<file path="src/rtl/xbar_control_issuer.sv">
// xbar_control_issuer
// Initiator side of the crossbar control interface. Compact route requests
// {block, in_sel, out_sel} are queued in a small FIFO. Each request is expanded
// into a full crossbar control word and driven out over a val/rdy handshake.
//
// Build option: define XBAR_ISSUER_ECHO_CHECK_EN to confirm every write against
// the crossbar's registered echo (out_control). The echo is retried on timeout,
// and a sticky err is raised when the retries run out. Without the macro, a
// request completes on its handshake, err is tied low and echo_msg is ignored.
//
// Handshake rules for both the req_* and ctrl_* ports:
// - A transfer happens on a rising clk edge where valid && ready.
// - Once raised, valid and its payload stay stable until that transfer.
// - ready may change freely and is not a function of valid.

module xbar_control_issuer #(
    parameter int CONTROL_BIT_WIDTH = 42,
    parameter int ADDRESS_BIT_WIDTH = 4,
    parameter int WRITE_BIT_WIDTH   = 1,
    parameter int N_INPUTS          = 2,
    parameter int N_OUTPUTS         = 2,
    parameter int FIFO_DEPTH        = 4,
    parameter int ECHO_TIMEOUT      = 8,
    parameter int MAX_RETRY         = 2
) (
    input  logic                                                               clk,
    input  logic                                                               reset,
    input  logic [ADDRESS_BIT_WIDTH+$clog2(N_INPUTS)+$clog2(N_OUTPUTS)-1:0]    req_msg,
    input  logic                                                               req_val,
    output logic                                                               req_rdy,
    output logic [CONTROL_BIT_WIDTH-1:0]                                       ctrl_msg,
    output logic                                                               ctrl_val,
    input  logic                                                               ctrl_rdy,
    input  logic [CONTROL_BIT_WIDTH-1:0]                                       echo_msg,
    output logic                                                               done,
    output logic                                                               busy,
    output logic                                                               err,
    input  logic                                                               err_clr
);

    localparam int CBW   = CONTROL_BIT_WIDTH;
    localparam int A     = ADDRESS_BIT_WIDTH;
    localparam int WB    = WRITE_BIT_WIDTH;
    localparam int SI    = $clog2(N_INPUTS);
    localparam int SO    = $clog2(N_OUTPUTS);
    localparam int MSG_W = A + SI + SO;
    localparam int PTR_W = $clog2(FIFO_DEPTH);
    localparam int CNT_W = PTR_W + 1;

    typedef enum logic [1:0] {
        ST_IDLE = 2'd0,
        ST_SEND = 2'd1,
        ST_WAIT = 2'd2,
        ST_DONE = 2'd3
    } state_t;

    state_t state;
    state_t state_n;

    // Request FIFO: raw compact requests; expansion happens at the head.
    logic [MSG_W-1:0] fifo_mem [FIFO_DEPTH];
    logic [PTR_W-1:0] wr_ptr;
    logic [PTR_W-1:0] rd_ptr;
    logic [CNT_W-1:0] count;
    logic             fifo_empty;
    logic             fifo_full;
    logic             push;
    logic             pop;
    logic             rdy_en;

    logic [MSG_W-1:0] head_msg;
    logic [CBW-1:0]   packed_word;
    logic [CBW-1:0]   word_r;

`ifdef XBAR_ISSUER_ECHO_CHECK_EN
    localparam int TIMER_W = (ECHO_TIMEOUT > 1) ? $clog2(ECHO_TIMEOUT) : 1;
    localparam int RETRY_W = (MAX_RETRY > 0) ? $clog2(MAX_RETRY + 1) : 1;

    logic [TIMER_W-1:0] timer_r;
    logic [RETRY_W-1:0] retry_r;
    logic               echo_match;
    logic               timer_expired;
    logic               retry_inc;
    logic               err_set;
    logic               err_r;
`endif

    // ------------------------------------------------------------------
    // FIFO status and request-side handshake
    // ------------------------------------------------------------------
    assign fifo_empty = (count == '0);
    assign fifo_full  = (count == CNT_W'(FIFO_DEPTH));

    // rdy_en keeps req_rdy low through reset and for the release edge itself.
    // Because req_rdy is low when full, a pop in the same cycle cannot make
    // room for a new entry.
    assign req_rdy = rdy_en && !fifo_full;
    assign push    = req_val && req_rdy;

    // Ready enable: rises on the first clock edge after reset release.
    always_ff @(posedge clk or negedge reset) begin
        if (!reset) begin
            rdy_en <= 1'b0;
        end else begin
            rdy_en <= 1'b1;
        end
    end

    // FIFO storage: payload only, so no reset is needed.
    always_ff @(posedge clk) begin
        if (push) begin
            fifo_mem[wr_ptr] <= req_msg;
        end
    end

    // FIFO pointers and occupancy. The depth is a power of two, so the
    // pointers wrap naturally.
    always_ff @(posedge clk or negedge reset) begin
        if (!reset) begin
            wr_ptr <= '0;
            rd_ptr <= '0;
            count  <= '0;
        end else begin
            if (push) begin
                wr_ptr <= wr_ptr + PTR_W'(1);
            end
            if (pop) begin
                rd_ptr <= rd_ptr + PTR_W'(1);
            end
            case ({push, pop})
                2'b10:   count <= count + CNT_W'(1);
                2'b01:   count <= count - CNT_W'(1);
                default: count <= count;
            endcase
        end
    end

    // ------------------------------------------------------------------
    // Control word packing
    // ------------------------------------------------------------------
    assign head_msg = fifo_mem[rd_ptr];

    // Expand the head request into the control word, MSB to LSB:
    // block, write field (all ones), in_sel, out_sel, then zeros.
    always_comb begin
        packed_word = '0;
        packed_word[CBW-1 -: A]           = head_msg[SO+SI +: A];
        packed_word[CBW-A-1 -: WB]        = '1;
        packed_word[CBW-A-WB-1 -: SI]     = head_msg[SO +: SI];
        packed_word[CBW-A-WB-SI-1 -: SO]  = head_msg[0 +: SO];
    end

    // In-flight word register, loaded when the head is popped.
    always_ff @(posedge clk or negedge reset) begin
        if (!reset) begin
            word_r <= '0;
        end else if (pop) begin
            word_r <= packed_word;
        end
    end

    // ------------------------------------------------------------------
    // Issue FSM
    // ------------------------------------------------------------------

    // FSM state register.
    always_ff @(posedge clk or negedge reset) begin
        if (!reset) begin
            state <= ST_IDLE;
        end else begin
            state <= state_n;
        end
    end

    // FSM next state, FIFO pop, and retry and error events.
    always_comb begin
        state_n = state;
        pop     = 1'b0;
`ifdef XBAR_ISSUER_ECHO_CHECK_EN
        retry_inc = 1'b0;
        err_set   = 1'b0;
`endif
        case (state)
            ST_IDLE: begin
                if (!fifo_empty) begin
                    pop     = 1'b1;
                    state_n = ST_SEND;
                end
            end
            ST_SEND: begin
                if (ctrl_rdy) begin
`ifdef XBAR_ISSUER_ECHO_CHECK_EN
                    state_n = ST_WAIT;
`else
                    state_n = ST_DONE;
`endif
                end
            end
`ifdef XBAR_ISSUER_ECHO_CHECK_EN
            ST_WAIT: begin
                // A matching echo takes priority, even in the timeout cycle.
                if (echo_match) begin
                    state_n = ST_DONE;
                end else if (timer_expired) begin
                    if (retry_r < RETRY_W'(MAX_RETRY)) begin
                        retry_inc = 1'b1;
                        state_n   = ST_SEND;
                    end else begin
                        err_set = 1'b1;
                        state_n = ST_DONE;
                    end
                end
            end
`endif
            ST_DONE: begin
                state_n = ST_IDLE;
            end
            default: begin
                state_n = ST_IDLE;
            end
        endcase
    end

    // Control outputs. The word is driven only in SEND, so a stale echo of a
    // previous word cannot match a newly loaded one.
    assign ctrl_val = (state == ST_SEND);
    assign ctrl_msg = (state == ST_SEND) ? word_r : '0;
    assign done     = (state == ST_DONE);
    assign busy     = (state != ST_IDLE) || !fifo_empty;

`ifdef XBAR_ISSUER_ECHO_CHECK_EN
    // ------------------------------------------------------------------
    // Echo confirmation: timer, retry count, sticky error
    // ------------------------------------------------------------------
    assign echo_match    = (echo_msg == word_r);
    assign timer_expired = (timer_r == TIMER_W'(ECHO_TIMEOUT - 1));

    // Echo wait timer: zeroed while sending, counts every WAIT cycle.
    always_ff @(posedge clk or negedge reset) begin
        if (!reset) begin
            timer_r <= '0;
        end else if (state == ST_SEND) begin
            timer_r <= '0;
        end else if (state == ST_WAIT) begin
            timer_r <= timer_r + TIMER_W'(1);
        end
    end

    // Resend counter: cleared per request, counts timeouts that lead to a resend.
    always_ff @(posedge clk or negedge reset) begin
        if (!reset) begin
            retry_r <= '0;
        end else if (pop) begin
            retry_r <= '0;
        end else if (retry_inc) begin
            retry_r <= retry_r + RETRY_W'(1);
        end
    end

    // Sticky error. If a set event and err_clr occur in the same cycle, the set wins.
    always_ff @(posedge clk or negedge reset) begin
        if (!reset) begin
            err_r <= 1'b0;
        end else if (err_set) begin
            err_r <= 1'b1;
        end else if (err_clr) begin
            err_r <= 1'b0;
        end
    end

    assign err = err_r;
`else
    // Without echo checking there is nothing that can fail.
    localparam int unused_echo_cfg = ECHO_TIMEOUT + MAX_RETRY;
    logic unused_echo_inputs;

    assign err                = 1'b0;
    assign unused_echo_inputs = ^{echo_msg, err_clr};
`endif

endmodule

</file>
<file path="config.mk">
export PLATFORM = asap7
export DESIGN_NAME = xbar_control_issuer
export DESIGN_NICKNAME = d
export VERILOG_FILES = /design/src/rtl/xbar_control_issuer.sv
export SDC_FILE = /design/constraint.sdc
export NUM_CORES = 1
export LEC_CHECK = 0
export BUFFER_PORTS_ARGS = -buffer_cell BUFx2_ASAP7_75t_R
export CORE_MARGIN = 2.5
export CORE_UTILIZATION = 45
export CORNER = TC
export DETAILED_ROUTE_END_ITERATION = 8
export GPL_TIMING_DRIVEN = 0
export MAX_ROUTING_LAYER = M5
export PLACE_DENSITY = 0.81
export SLEW_MARGIN = 5
export SYNTH_ARGS = -nofsm -noshare
export SYNTH_HDL_FRONTEND = slang
export SYNTH_SLANG_ARGS = --single-unit
</file>
<file path="constraint.sdc">
# times in ps, capacitances in fF
create_clock -name clk -period 220 [get_ports clk]
set_input_delay 22 -clock clk [delete_from_list [all_inputs] [get_ports clk]]
set_output_delay 22 -clock clk [all_outputs]
set_load 1 [all_outputs]
</file>
==> metrics.yaml, run 1 <==
status: "finished with violations"
violations: "setup timing"
num_vias: 2212
nFillCells: 347
rsz0062_at_grt: "true"
synth_comb_area_leader: "compound AO/OA/AOI/OAI gates"
synth_adder_area_share: 0
multiInputGateArea_um2: 13.4
switching_share: 0.343
r2r_start: "count[0]$_DFFE_PN0P_"
dr.pass1.iters: 2
fin_ws_ps: -24.6
fin_nets: 406
fp.dieW_um: 13.4
row_count: 30
tightest_slew_ps: 75.3
p_per_area_nw_per_um2: 31400
p_comb_frac: 0.524
cts_max_level: 2
whs_path_depth: 3
drc_errors: 0
hpwlAfterDp_um: 503
cts_tree: "done"
skew_ps: 4.95
grtUsageTotal: 0.0548
reg2reg_to: "count[2]$_DFFE_PN0P_"
place_ws_ps: -29.5
cp_max_fo: 7
end_kind: "register"
p_sw_mw: 0.447
synth_warnings: 2
cts_root_buf: "BUFx2"
synth_area_um2: 31.7
final_area_um2: 41.5
pwr-share-seq: 0.368
setup_violations: 40
ys.flop_type: "DFFHQNx1"
yosysTopAreaCellShare: 0.221
syn_avg_cell_area_um2: 0.129
ys_seq_area_frac: 0.424
ant_nets: 0
layout-drive-gt1-share: 0.418
clock-sinks: 41
clock_latency_ps: 54
grt_pass1_wl_um: 982
post-route-period-util: 1.11
hold_path_class: "in2reg"
leakage_nw: 34.3
cts_buffers: 5
synth_seq_cells: 41
synth_area_leaders: "DFFHQNx1, DFFASRHQNx1, BUFx2, AO21x1, AND3x1"
synth_cell_types: 29
io_buffer_count: 20
hold_viol: 0
diodes: 0
hold_end: "fifo_mem[1][3]$_DFFE_PP_"
cts_max_path_buffers: 2
drv_cap: 0
m2Wirelength_um: 243
r2r_cells: 6
grt_pass1_vias: 1997
core-area_um2: 67.4
wl_m4_um: 77
routed.top_layer: "M5"
cp.required_ps: 262
synth_xor_area_frac: 0.0308
pin_count: 100
relSlewSlack: 0.765
min-delay-start: "req_msg[3]"
die_h_um: 13.4
wl_per_cell_um: 1.57
yosys.area_share.simple: 0.180
async_flop_share: 0.415
synth_compound_area_frac: 0.201
gp_congestion: 0.590
seq_area_um2: 13.4
p_int_mw: 0.855
fmax_mhz: 4090
clockPowerShare: 0.109
start_kind: "register"
area_delta_synth_final_pct: 31.1
path_class: "reg2reg"
drv_slew: 0
netlist_top_cells_count: "BUFx2, INVx1, AO21x1"
arrival_ps: 287
totalWireLength_um: 652
synthCells: 245
grt_overflow: 0
regToRegSetupSlack_ps: -25
ir_drop_mv: 7.64
drt_iter0_markers: 56
placed_area_um2: 37.1
wl_m3_um: 307
period_needed_ps: 245
avgViaCountPerCell: 5.34
clk_pin_slew_ps: 37
die_area_um2: 179
yosysMostFrequentCell: "BUFx2"
yosysTopAreaCell: "DFFHQNx1"
grt_max_degree: 18
start_util: 0.470
worst max-delay path, stage by stage, from the launching register on:
cell	delay (ps)
DFFASRHQNx1	86
NAND2x2	19
OA211x2	30
BUFx6f	24
BUFx12f	21
AND3x1	24
OA211x2	26
registers in the layout (all words and copies together), names as in the netlist:
| signal | cells |
|---|---|
| rdy_en | 1 |
| rd_ptr | 2 |
| wr_ptr | 2 |
| fifo_mem | 24 |
| state | 2 |
| word_r | 7 |
| count | 3 |
power groups by stage:
stage	Combinational (mW)	Clock, mW	Sequential [mW]
after floorplan	0.484	0	0.482
after global placement	0.554	0	0.493
after detailed placement	0.561	0	0.496
after CTS	0.621	0.143	0.479
after global routing	0.717	0.150	0.485
final	0.682	0.142	0.479
cells by family after synthesis:
group / Yosys count
xor+xnor: 6
other cells: 2
flops: 41
compound gates: 61
simple gates: 61
buf+inv: 74
metal layers:
layer | GRT usage | vias up
M1 | - | 925
M2 | 0.0888 | 1139
M3 | 0.0807 | 116
M4 | 0.0252 | 32
M5 | 0.0108 | 0
M6 | - | 0
M7 | - | -
cell usage in the layout (no fill, tap or decap), types with 2 or more instances in the layout:
cell type	instances
BUFx3	26
AND2x2	5
OA21x2	7
BUFx2	63
DFFASRHQNx1	17
OA211x2	14
BUFx6f	6
AND2x4	2
NOR2x2	2
TIELOx1	36
AOI21x1	13
AO21x1	25
NOR2x1	2
BUFx8	2
XNOR2x2	3
NAND2x1	14
NAND2x2	5
TIEHIx1	18
OR3x1	8
AND3x1	20
INVx1	27
XOR2x2	2
BUFx12f	3
DFFHQNx1	24
repair_timing:
action / in CTS / in global routing
setup endpoints to repair: 46 / 44
pin swaps: 7 / 3
setup buffers: 8 / 8
resized for setup: 20 / 12
endpoints found under the hold margin: 37 / 1
gates cloned: 2 / 0
hold buffers: 11 / 1
final cells by class:
| class | count | share of cell area |
|---|---|---|
| Inverter | 29 | 0.0320 |
| Multi-Input combinational cell | 128 | 0.323 |
| Clock buffer | 8 | 0.0221 |
| Timing Repair Buffer | 50 | 0.105 |
| Buffer | 44 | 0.0945 |
| Tie cell | 54 | 0.0569 |
| Tap cell | 60 | 0.0421 |
| Sequential cell | 41 | 0.324 |
stage by stage:
step | hold WS (ps) | power (mW) | setup TNS [ps] | cells | utilization
2_1_floorplan | 0.837 | 0.966 | -240 | 297 | -
3_3_place_gp | 33.4 | 1.05 | -525 | 377 | 0.552
3_5_place_dp | 33.8 | 1.06 | -580 | 377 | 0.552
4_1_cts | 2.18 | 1.24 | -513 | 405 | 0.597
5_1_grt | 1.24 | 1.35 | -835 | 414 | 0.616
6_report | 5.31 | 1.30 | -566 | 414 | 0.616
how the worst max path moves through the flow:
| stage | slack (ps) | from | to |
|---|---|---|---|
| finish | -25 | count[0]$_DFFE_PN0P_ | count[2]$_DFFE_PN0P_ |
| global route | -29 | count[0]$_DFFE_PN0P_ | count[2]$_DFFE_PN0P_ |
| CTS | -23 | count[0]$_DFFE_PN0P_ | wr_ptr[1]$_DFFE_PN0P_ |
| floorplan | -19 | count[1]$_DFFE_PN0P_ | count[2]$_DFFE_PN0P_ |
| global placement | -27 | count[1]$_DFFE_PN0P_ | count[2]$_DFFE_PN0P_ |
| detailed placement | -29 | count[1]$_DFFE_PN0P_ | count[2]$_DFFE_PN0P_ |
Power figures use the tool's default switching activity.
==> run 2, diff against run 1 <==
CORE_MARGIN = 1   (was 2.5)
REMOVE_ABC_BUFFERS = 1   (was default)
==> metrics.yaml, run 2 (same netlist as run 1, synthesis figures left out) <==
start_kind: "register"  # unchanged
crit_buf_inv: 1  # was 2
cts_buffers: 5  # unchanged
multiInputGateArea_um2: 13.6  # was 13.4 um2
totalWireLength_um: 615  # was 652 um
critPathMaxStageDelay_ps: 72  # was 86 ps
end_kind: "register"  # unchanged
diodes: 0  # unchanged
rsz0062_at_grt: "true"  # unchanged
reg2reg_to: "count[1]$_DFFE_PN0P_"  # was count[2]$_DFFE_PN0P_
hold_viol: 0  # unchanged
cts_max_level: 2  # unchanged
wl_m3_um: 289  # was 307 um
grt_pass1_wl_um: 961  # was 982 um
arrival_ps: 281  # was 287 ps
io_buffer_count: 20  # unchanged
cts_root_buf: "BUFx2"  # unchanged
layout-drive-gt1-share: 0.339  # was 0.418
wl_per_cell_um: 1.65  # was 1.57 um
routed.top_layer: "M5"  # unchanged
grt_overflow: 0  # unchanged
die_area_um2: 108  # was 179 um2
largest_reg_flops: 24  # unchanged
ir_drop_mv: 8.33  # was 7.64 mV
ant_nets: 0  # unchanged
area_delta_synth_final_pct: 20.3  # was 31.1%
die_h_um: 10.4  # was 13.4 um
m2Wirelength_um: 236  # was 243 um
critical-path-top-delay-family: "flip-flops"  # unchanged
nFillCells: 333  # was 347
path_depth: 5  # was 6
fp.dieW_um: 10.4  # was 13.4 um
grt_max_degree: 18  # unchanged
critPathCapture: "count[1]$_DFFE_PN0P_"  # was count[2]$_DFFE_PN0P_
clock_latency_ps: 55  # was 54 ps
layout_common_cells: "TIELOx1, INVx1, BUFx2"  # was BUFx2, TIELOx1, INVx1
gp_congestion: 0.554  # was 0.590
fin_ws_ps: -19.6  # was -24.6 ps
dr.pass1.iters: 4  # was 2
num_vias: 2230  # was 2212
fmax_mhz: 4170  # was 4090 MHz
clock-sinks: 41  # unchanged
leakage_nw: 28.1  # was 34.3 nW
clk_pin_slew_ps: 38  # was 37 ps
cts_max_path_buffers: 2  # unchanged
period_needed_ps: 240  # was 245 ps
fin_nets: 365  # was 406
hpwlAfterDp_um: 393  # was 503 um
hold_slack_ps: 4.27  # was 5.31 ps
final_common_cell: "TIELOx1"  # was BUFx2
violations: "setup timing"  # unchanged
cp_slowest_cell: "DFFASRHQNx1"  # unchanged
avgViaCountPerCell: 5.98  # was 5.34
tightest_slew_ps: 73.7  # was 75.3 ps
start_util: 0.470  # unchanged
core-area_um2: 67.4  # unchanged
p_per_area_nw_per_um2: 33300  # was 31400 nW/um2
cts_tree: "done"  # unchanged
grt_pass1_vias: 2045  # was 1997
top_register: "fifo_mem"  # unchanged
drc_errors: 0  # unchanged
critPathLaunch: "state[0]$_DFFE_PN0P_"  # was count[0]$_DFFE_PN0P_
seq_area_um2: 13.4  # unchanged
status: "finished with violations"  # unchanged
skew_ps: 5.71  # was 4.95 ps
drv_cap: 0  # unchanged
grtUsageTotal: 0.0910  # was 0.0548
pin_count: 100  # unchanged
hold_path_class: "in2reg"  # unchanged
cp.required_ps: 262  # about the same
r2r_start: "state[0]$_DFFE_PN0P_"  # was count[0]$_DFFE_PN0P_
drv_slew: 0  # unchanged
largestRegisters: "fifo_mem: 24 flops, word_r: 7 flops, count: 3 flops"  # unchanged
regToRegSetupSlack_ps: -20  # was -25 ps
power_mw: 1.27  # was 1.30 mW
r2r_cells: 5  # was 6
post-route-period-util: 1.09  # was 1.11
setup_violations: 37  # was 40
crit_chain: "BUFx3 -> AND2x4 -> OR4x1 -> OA31x2 -> XOR2x2"  # was NAND2x2 -> OA211x2 -> BUFx6f -> BUFx12f -> AND3x1 -> OA211x2
cp_max_fo: 4  # was 7
drt_iter0_markers: 38  # was 56
wl_m4_um: 70  # was 77 um
path_class: "reg2reg"  # unchanged
relSlewSlack: 0.770  # was 0.765
row_count: 30  # unchanged
run 2: timing repair:
item,in CTS,in global routing
gates resized for setup,10,16
gates cloned,2,0
hold endpoints to repair,33,1
setup buffers,14,6
hold buffers,10,1
pin swaps,21,10
setup endpoints to repair,48,46
run 2: stage by stage:
stage / utilization / setup slack (ps) / area [um2] / std cells / setup TNS [ps]
2_1_floorplan: - / -63.5 / 30.1 / 252 / -1454
3_3_place_gp: 0.495 / -80.5 / 33.3 / 332 / -2175
3_5_place_dp: 0.495 / -84.1 / 33.3 / 332 / -2265
4_1_cts: 0.549 / -19.7 / 37.0 / 366 / -616
5_1_grt: 0.565 / -25.8 / 38.1 / 373 / -806
6_report: 0.565 / -19.6 / 38.1 / 373 / -514
run 2: worst reg2reg max path, delay by kind of cell (launching register included):
| family | cells | stage delay (ps) |
|---|---|---|
| flops | 1 | 72 |
| simple gates | 2 | 60 |
| buf+inv | 1 | 33 |
| xor+xnor | 1 | 33 |
| compound gates | 1 | 31 |
run 2: worst min path at each step:
| stage | from | end | slack, ps | cells past startpoint |
|---|---|---|---|---|
| finish | req_msg[3] | fifo_mem[0][3]$_DFFE_PP_ | 4 | 3 |
| global route | req_msg[3] | fifo_mem[0][3]$_DFFE_PP_ | 1 | 3 |
| CTS | reset | rdy_en$_DFF_PN0_ | 0.5 | 3 |
| detailed placement | reset | rdy_en$_DFF_PN0_ | 33 | 1 |
| global placement | reset | rdy_en$_DFF_PN0_ | 34 | 1 |
| floorplan | reset | count[0]$_DFFE_PN0P_ | 0.8 | 0 |
run 2: per-layer routing:
metal | up-vias | GRT usage
M1 | 846 | -
M2 | 1193 | 0.172
M3 | 155 | 0.129
M4 | 36 | 0.0231
M5 | 0 | 0.0182
M6 | 0 | -
M7 | - | -
run 2: power breakdown:
group | leakage (nW) | internal [mW] | switching, mW
Clock | 1.02 | 0.0655 | 0.0694
Combinational | 18.5 | 0.358 | 0.300
Sequential | 8.62 | 0.400 | 0.0744
run 2: final cells by class:
class	instances	share of cell area
multi-input cells	129	0.357
flip-flops and latches	41	0.353
repair buffers	52	0.126
tie cells	54	0.0620
well taps	60	0.0459
inverters	29	0.0337
clock buffers	8	0.0222
==> run 3, diff against run 2 <==
--- a/config.mk
+++ b/config.mk
@@ -7,3 +7,3 @@
 export LEC_CHECK = 0
-export BUFFER_PORTS_ARGS = -buffer_cell BUFx2_ASAP7_75t_R
+export BUFFER_PORTS_ARGS = -buffer_cell BUFx4_ASAP7_75t_R
 export CORE_MARGIN = 1
--- a/constraint.sdc
+++ b/constraint.sdc
@@ -4,2 +4,2 @@
 set_output_delay 22 -clock clk [all_outputs]
-set_load 1 [all_outputs]
+set_load 5 [all_outputs]
==> metrics.yaml, run 3 (same netlist as run 1, synthesis figures left out) <==
layout_common_cells: "TIELOx1, INVx1, AO21x1"  # was TIELOx1, INVx1, BUFx2
drv_cap: 0  # unchanged
start_kind: "register"  # unchanged
drt_iter0_markers: 42  # was 38
p_int_mw: 0.873  # was 0.823 mW
grtUsageTotal: 0.0908  # was 0.0910
grt_pass1_wl_um: 965  # was 961 um
rsz0062_at_grt: "true"  # unchanged
drc_errors: 0  # unchanged
cts_max_level: 2  # unchanged
clock_latency_ps: 56  # was 55 ps
path_class: "reg2reg"  # unchanged
wl_per_cell_um: 1.64  # was 1.65 um
hold_path_class: "in2async"  # was in2reg
dr.pass1.iters: 2  # was 4
dp.cells: 332  # unchanged
arrival_ps: 287  # was 281 ps
top_register: "fifo_mem"  # unchanged
ant_nets: 0  # unchanged
r2r_start: "count[1]$_DFFE_PN0P_"  # was state[0]$_DFFE_PN0P_
largestRegisters: "fifo_mem: 24 flops, word_r: 7 flops, count: 3 flops"  # unchanged
leakage_nw: 31.1  # was 28.1 nW
grt_pass1_vias: 2079  # was 2045
pin_count: 100  # unchanged
largest_reg_flops: 24  # unchanged
fmax_mhz: 4080  # was 4170 MHz
start_util: 0.470  # unchanged
row_count: 30  # unchanged
cp.required_ps: 262  # about the same
totalWireLength_um: 623  # was 615 um
clockPowerShare: 0.098  # was 0.106
clk_pin_slew_ps: 35  # was 38 ps
p_per_area_nw_per_um2: 35200  # was 33300 nW/um2
post-route-period-util: 1.11  # was 1.09
p_comb_frac: 0.561  # was 0.519
pwr-share-seq: 0.342  # was 0.374
core-area_um2: 67.4  # unchanged
final.setup.tns_ps: -552  # was -514 ps
gp_congestion: 0.558  # was 0.554
status: "finished with violations"  # unchanged
setup_violations: 47  # was 37
clock-sinks: 41  # unchanged
drv_slew: 0  # unchanged
cts_max_path_buffers: 2  # unchanged
grt_overflow: 0  # unchanged
ir_drop_mv: 8.74  # was 8.33 mV
fin_cells: 379  # was 373
die_area_um2: 108  # unchanged
hpwlAfterDp_um: 373  # was 393 um
fin_nets: 371  # was 365
diodes: 0  # unchanged
p_sw_mw: 0.524  # was 0.444 mW
grt_max_degree: 18  # unchanged
fp.dieW_um: 10.4  # unchanged
cp_max_fo: 5  # was 4
crit_chain: "NAND2x2 -> OA211x2 -> BUFx6f -> OA31x2 -> XOR2x2"  # was BUFx3 -> AND2x4 -> OR4x1 -> OA31x2 -> XOR2x2
num_vias: 2212  # was 2230
cts_tree: "done"  # unchanged
relSlewSlack: 0.765  # was 0.770
period_needed_ps: 245  # was 240 ps
layout-drive-gt1-share: 0.357  # was 0.339
cts_buffers: 5  # unchanged
avgViaCountPerCell: 5.84  # was 5.98
die_h_um: 10.4  # unchanged
nFillCells: 319  # was 333
critPathLaunch: "count[1]$_DFFE_PN0P_"  # was state[0]$_DFFE_PN0P_
switching_share: 0.375  # was 0.350
skew_ps: 6.25  # was 5.71 ps
fin_ws_ps: -24.8  # was -19.6 ps
tightest_slew_ps: 75.1  # was 73.7 ps
hold_viol: 0  # unchanged
final_common_cell: "TIELOx1"  # unchanged
violations: "setup timing"  # unchanged
critPathMaxStageDelay_ps: 83  # was 72 ps
cts_root_buf: "BUFx2"  # unchanged
io_buffer_count: 20  # unchanged
end_kind: "register"  # unchanged
area_delta_synth_final_pct: 25.4  # was 20.3%
cp_slowest_cell: "DFFASRHQNx1"  # unchanged
-- run 3: path summary, 6_finish.rpt --
kind	end	slack [ps]	cells past startpoint
worst max-delay path	count[1]$_DFFE_PN0P_	-25	5
worst min-delay path	rdy_en$_DFF_PN0_	5	3
worst max register to register	count[1]$_DFFE_PN0P_	-25	5
worst min register to register	word_r[37]$_DFFE_PN0P_	56	1
max in group asynchronous	state[1]$_DFFE_PN0P_	190	3
min in group clk	fifo_mem[1][4]$_DFFE_PP_	7	3
-- run 3: worst max-delay path, delay by kind of cell (launching register included) --
kind,cells,cell delay (ps)
AOI/OAI and AO/OA,2,69
buffers and inverters,1,25
xor gates and xnor gates,1,33
and+or+nand+nor,1,21
DFF,1,83
-- run 3: what timing repair did --
action | CTS | global route
hold buffers | 9 | 1
resized for setup | 35 | 7
setup buffers | 19 | 6
hold endpoints to repair | 30 | 1
pin swaps | 17 | 20
cloned | 2 | 2
setup endpoints to repair | 48 | 46
-- run 3: area by class of cell --
| type | instances | area [um2] | area share |
|---|---|---|---|
| clock buffers | 8 | 0.846 | 0.0213 |
| well taps | 60 | 1.75 | 0.0441 |
| repair buffers | 58 | 6.36 | 0.160 |
| flip-flops and latches | 41 | 13.4 | 0.338 |
| multi-input cells | 129 | 13.7 | 0.344 |
| tie cells | 54 | 2.36 | 0.0595 |
| inverters | 29 | 1.30 | 0.0327 |
-- run 3: power groups by stage --
| stage | clock network (mW) | registers [mW] | logic, mW |
|---|---|---|---|
| 2_1_floorplan | 0 | 0.506 | 0.487 |
| 3_3_place_gp | 0 | 0.517 | 0.578 |
| 3_5_place_dp | 0 | 0.519 | 0.583 |
| 4_1_cts | 0.136 | 0.477 | 0.744 |
| 5_1_grt | 0.143 | 0.484 | 0.815 |
| 6_report | 0.136 | 0.477 | 0.783 |
-- run 3: routing by layer --
layer / wire length (um) / vias to the layer above / GRT usage
M1: - / 858 / -
M2: 232 / 1159 / 0.164
M3: 301 / 165 / 0.136
M4: 74 / 30 / 0.0216
M5: 15 / 0 / 0.0178
M6: 0 / 0 / -
M7: 0 / - / -
-- run 3: through the flow --
step | worst slack [ps] | util | hold slack [ps] | total power, mW | area, um2
floorplan | -63.5 | - | 0.837 | 0.993 | 30.1
global placement | -80.7 | 0.503 | 30.1 | 1.10 | 33.9
detailed placement | -82.8 | 0.503 | 30.1 | 1.10 | 33.9
CTS | -25.2 | 0.575 | 1.69 | 1.36 | 38.7
global route | -30.4 | 0.590 | 3.72 | 1.44 | 39.7
finish | -24.8 | 0.590 | 5.46 | 1.40 | 39.7
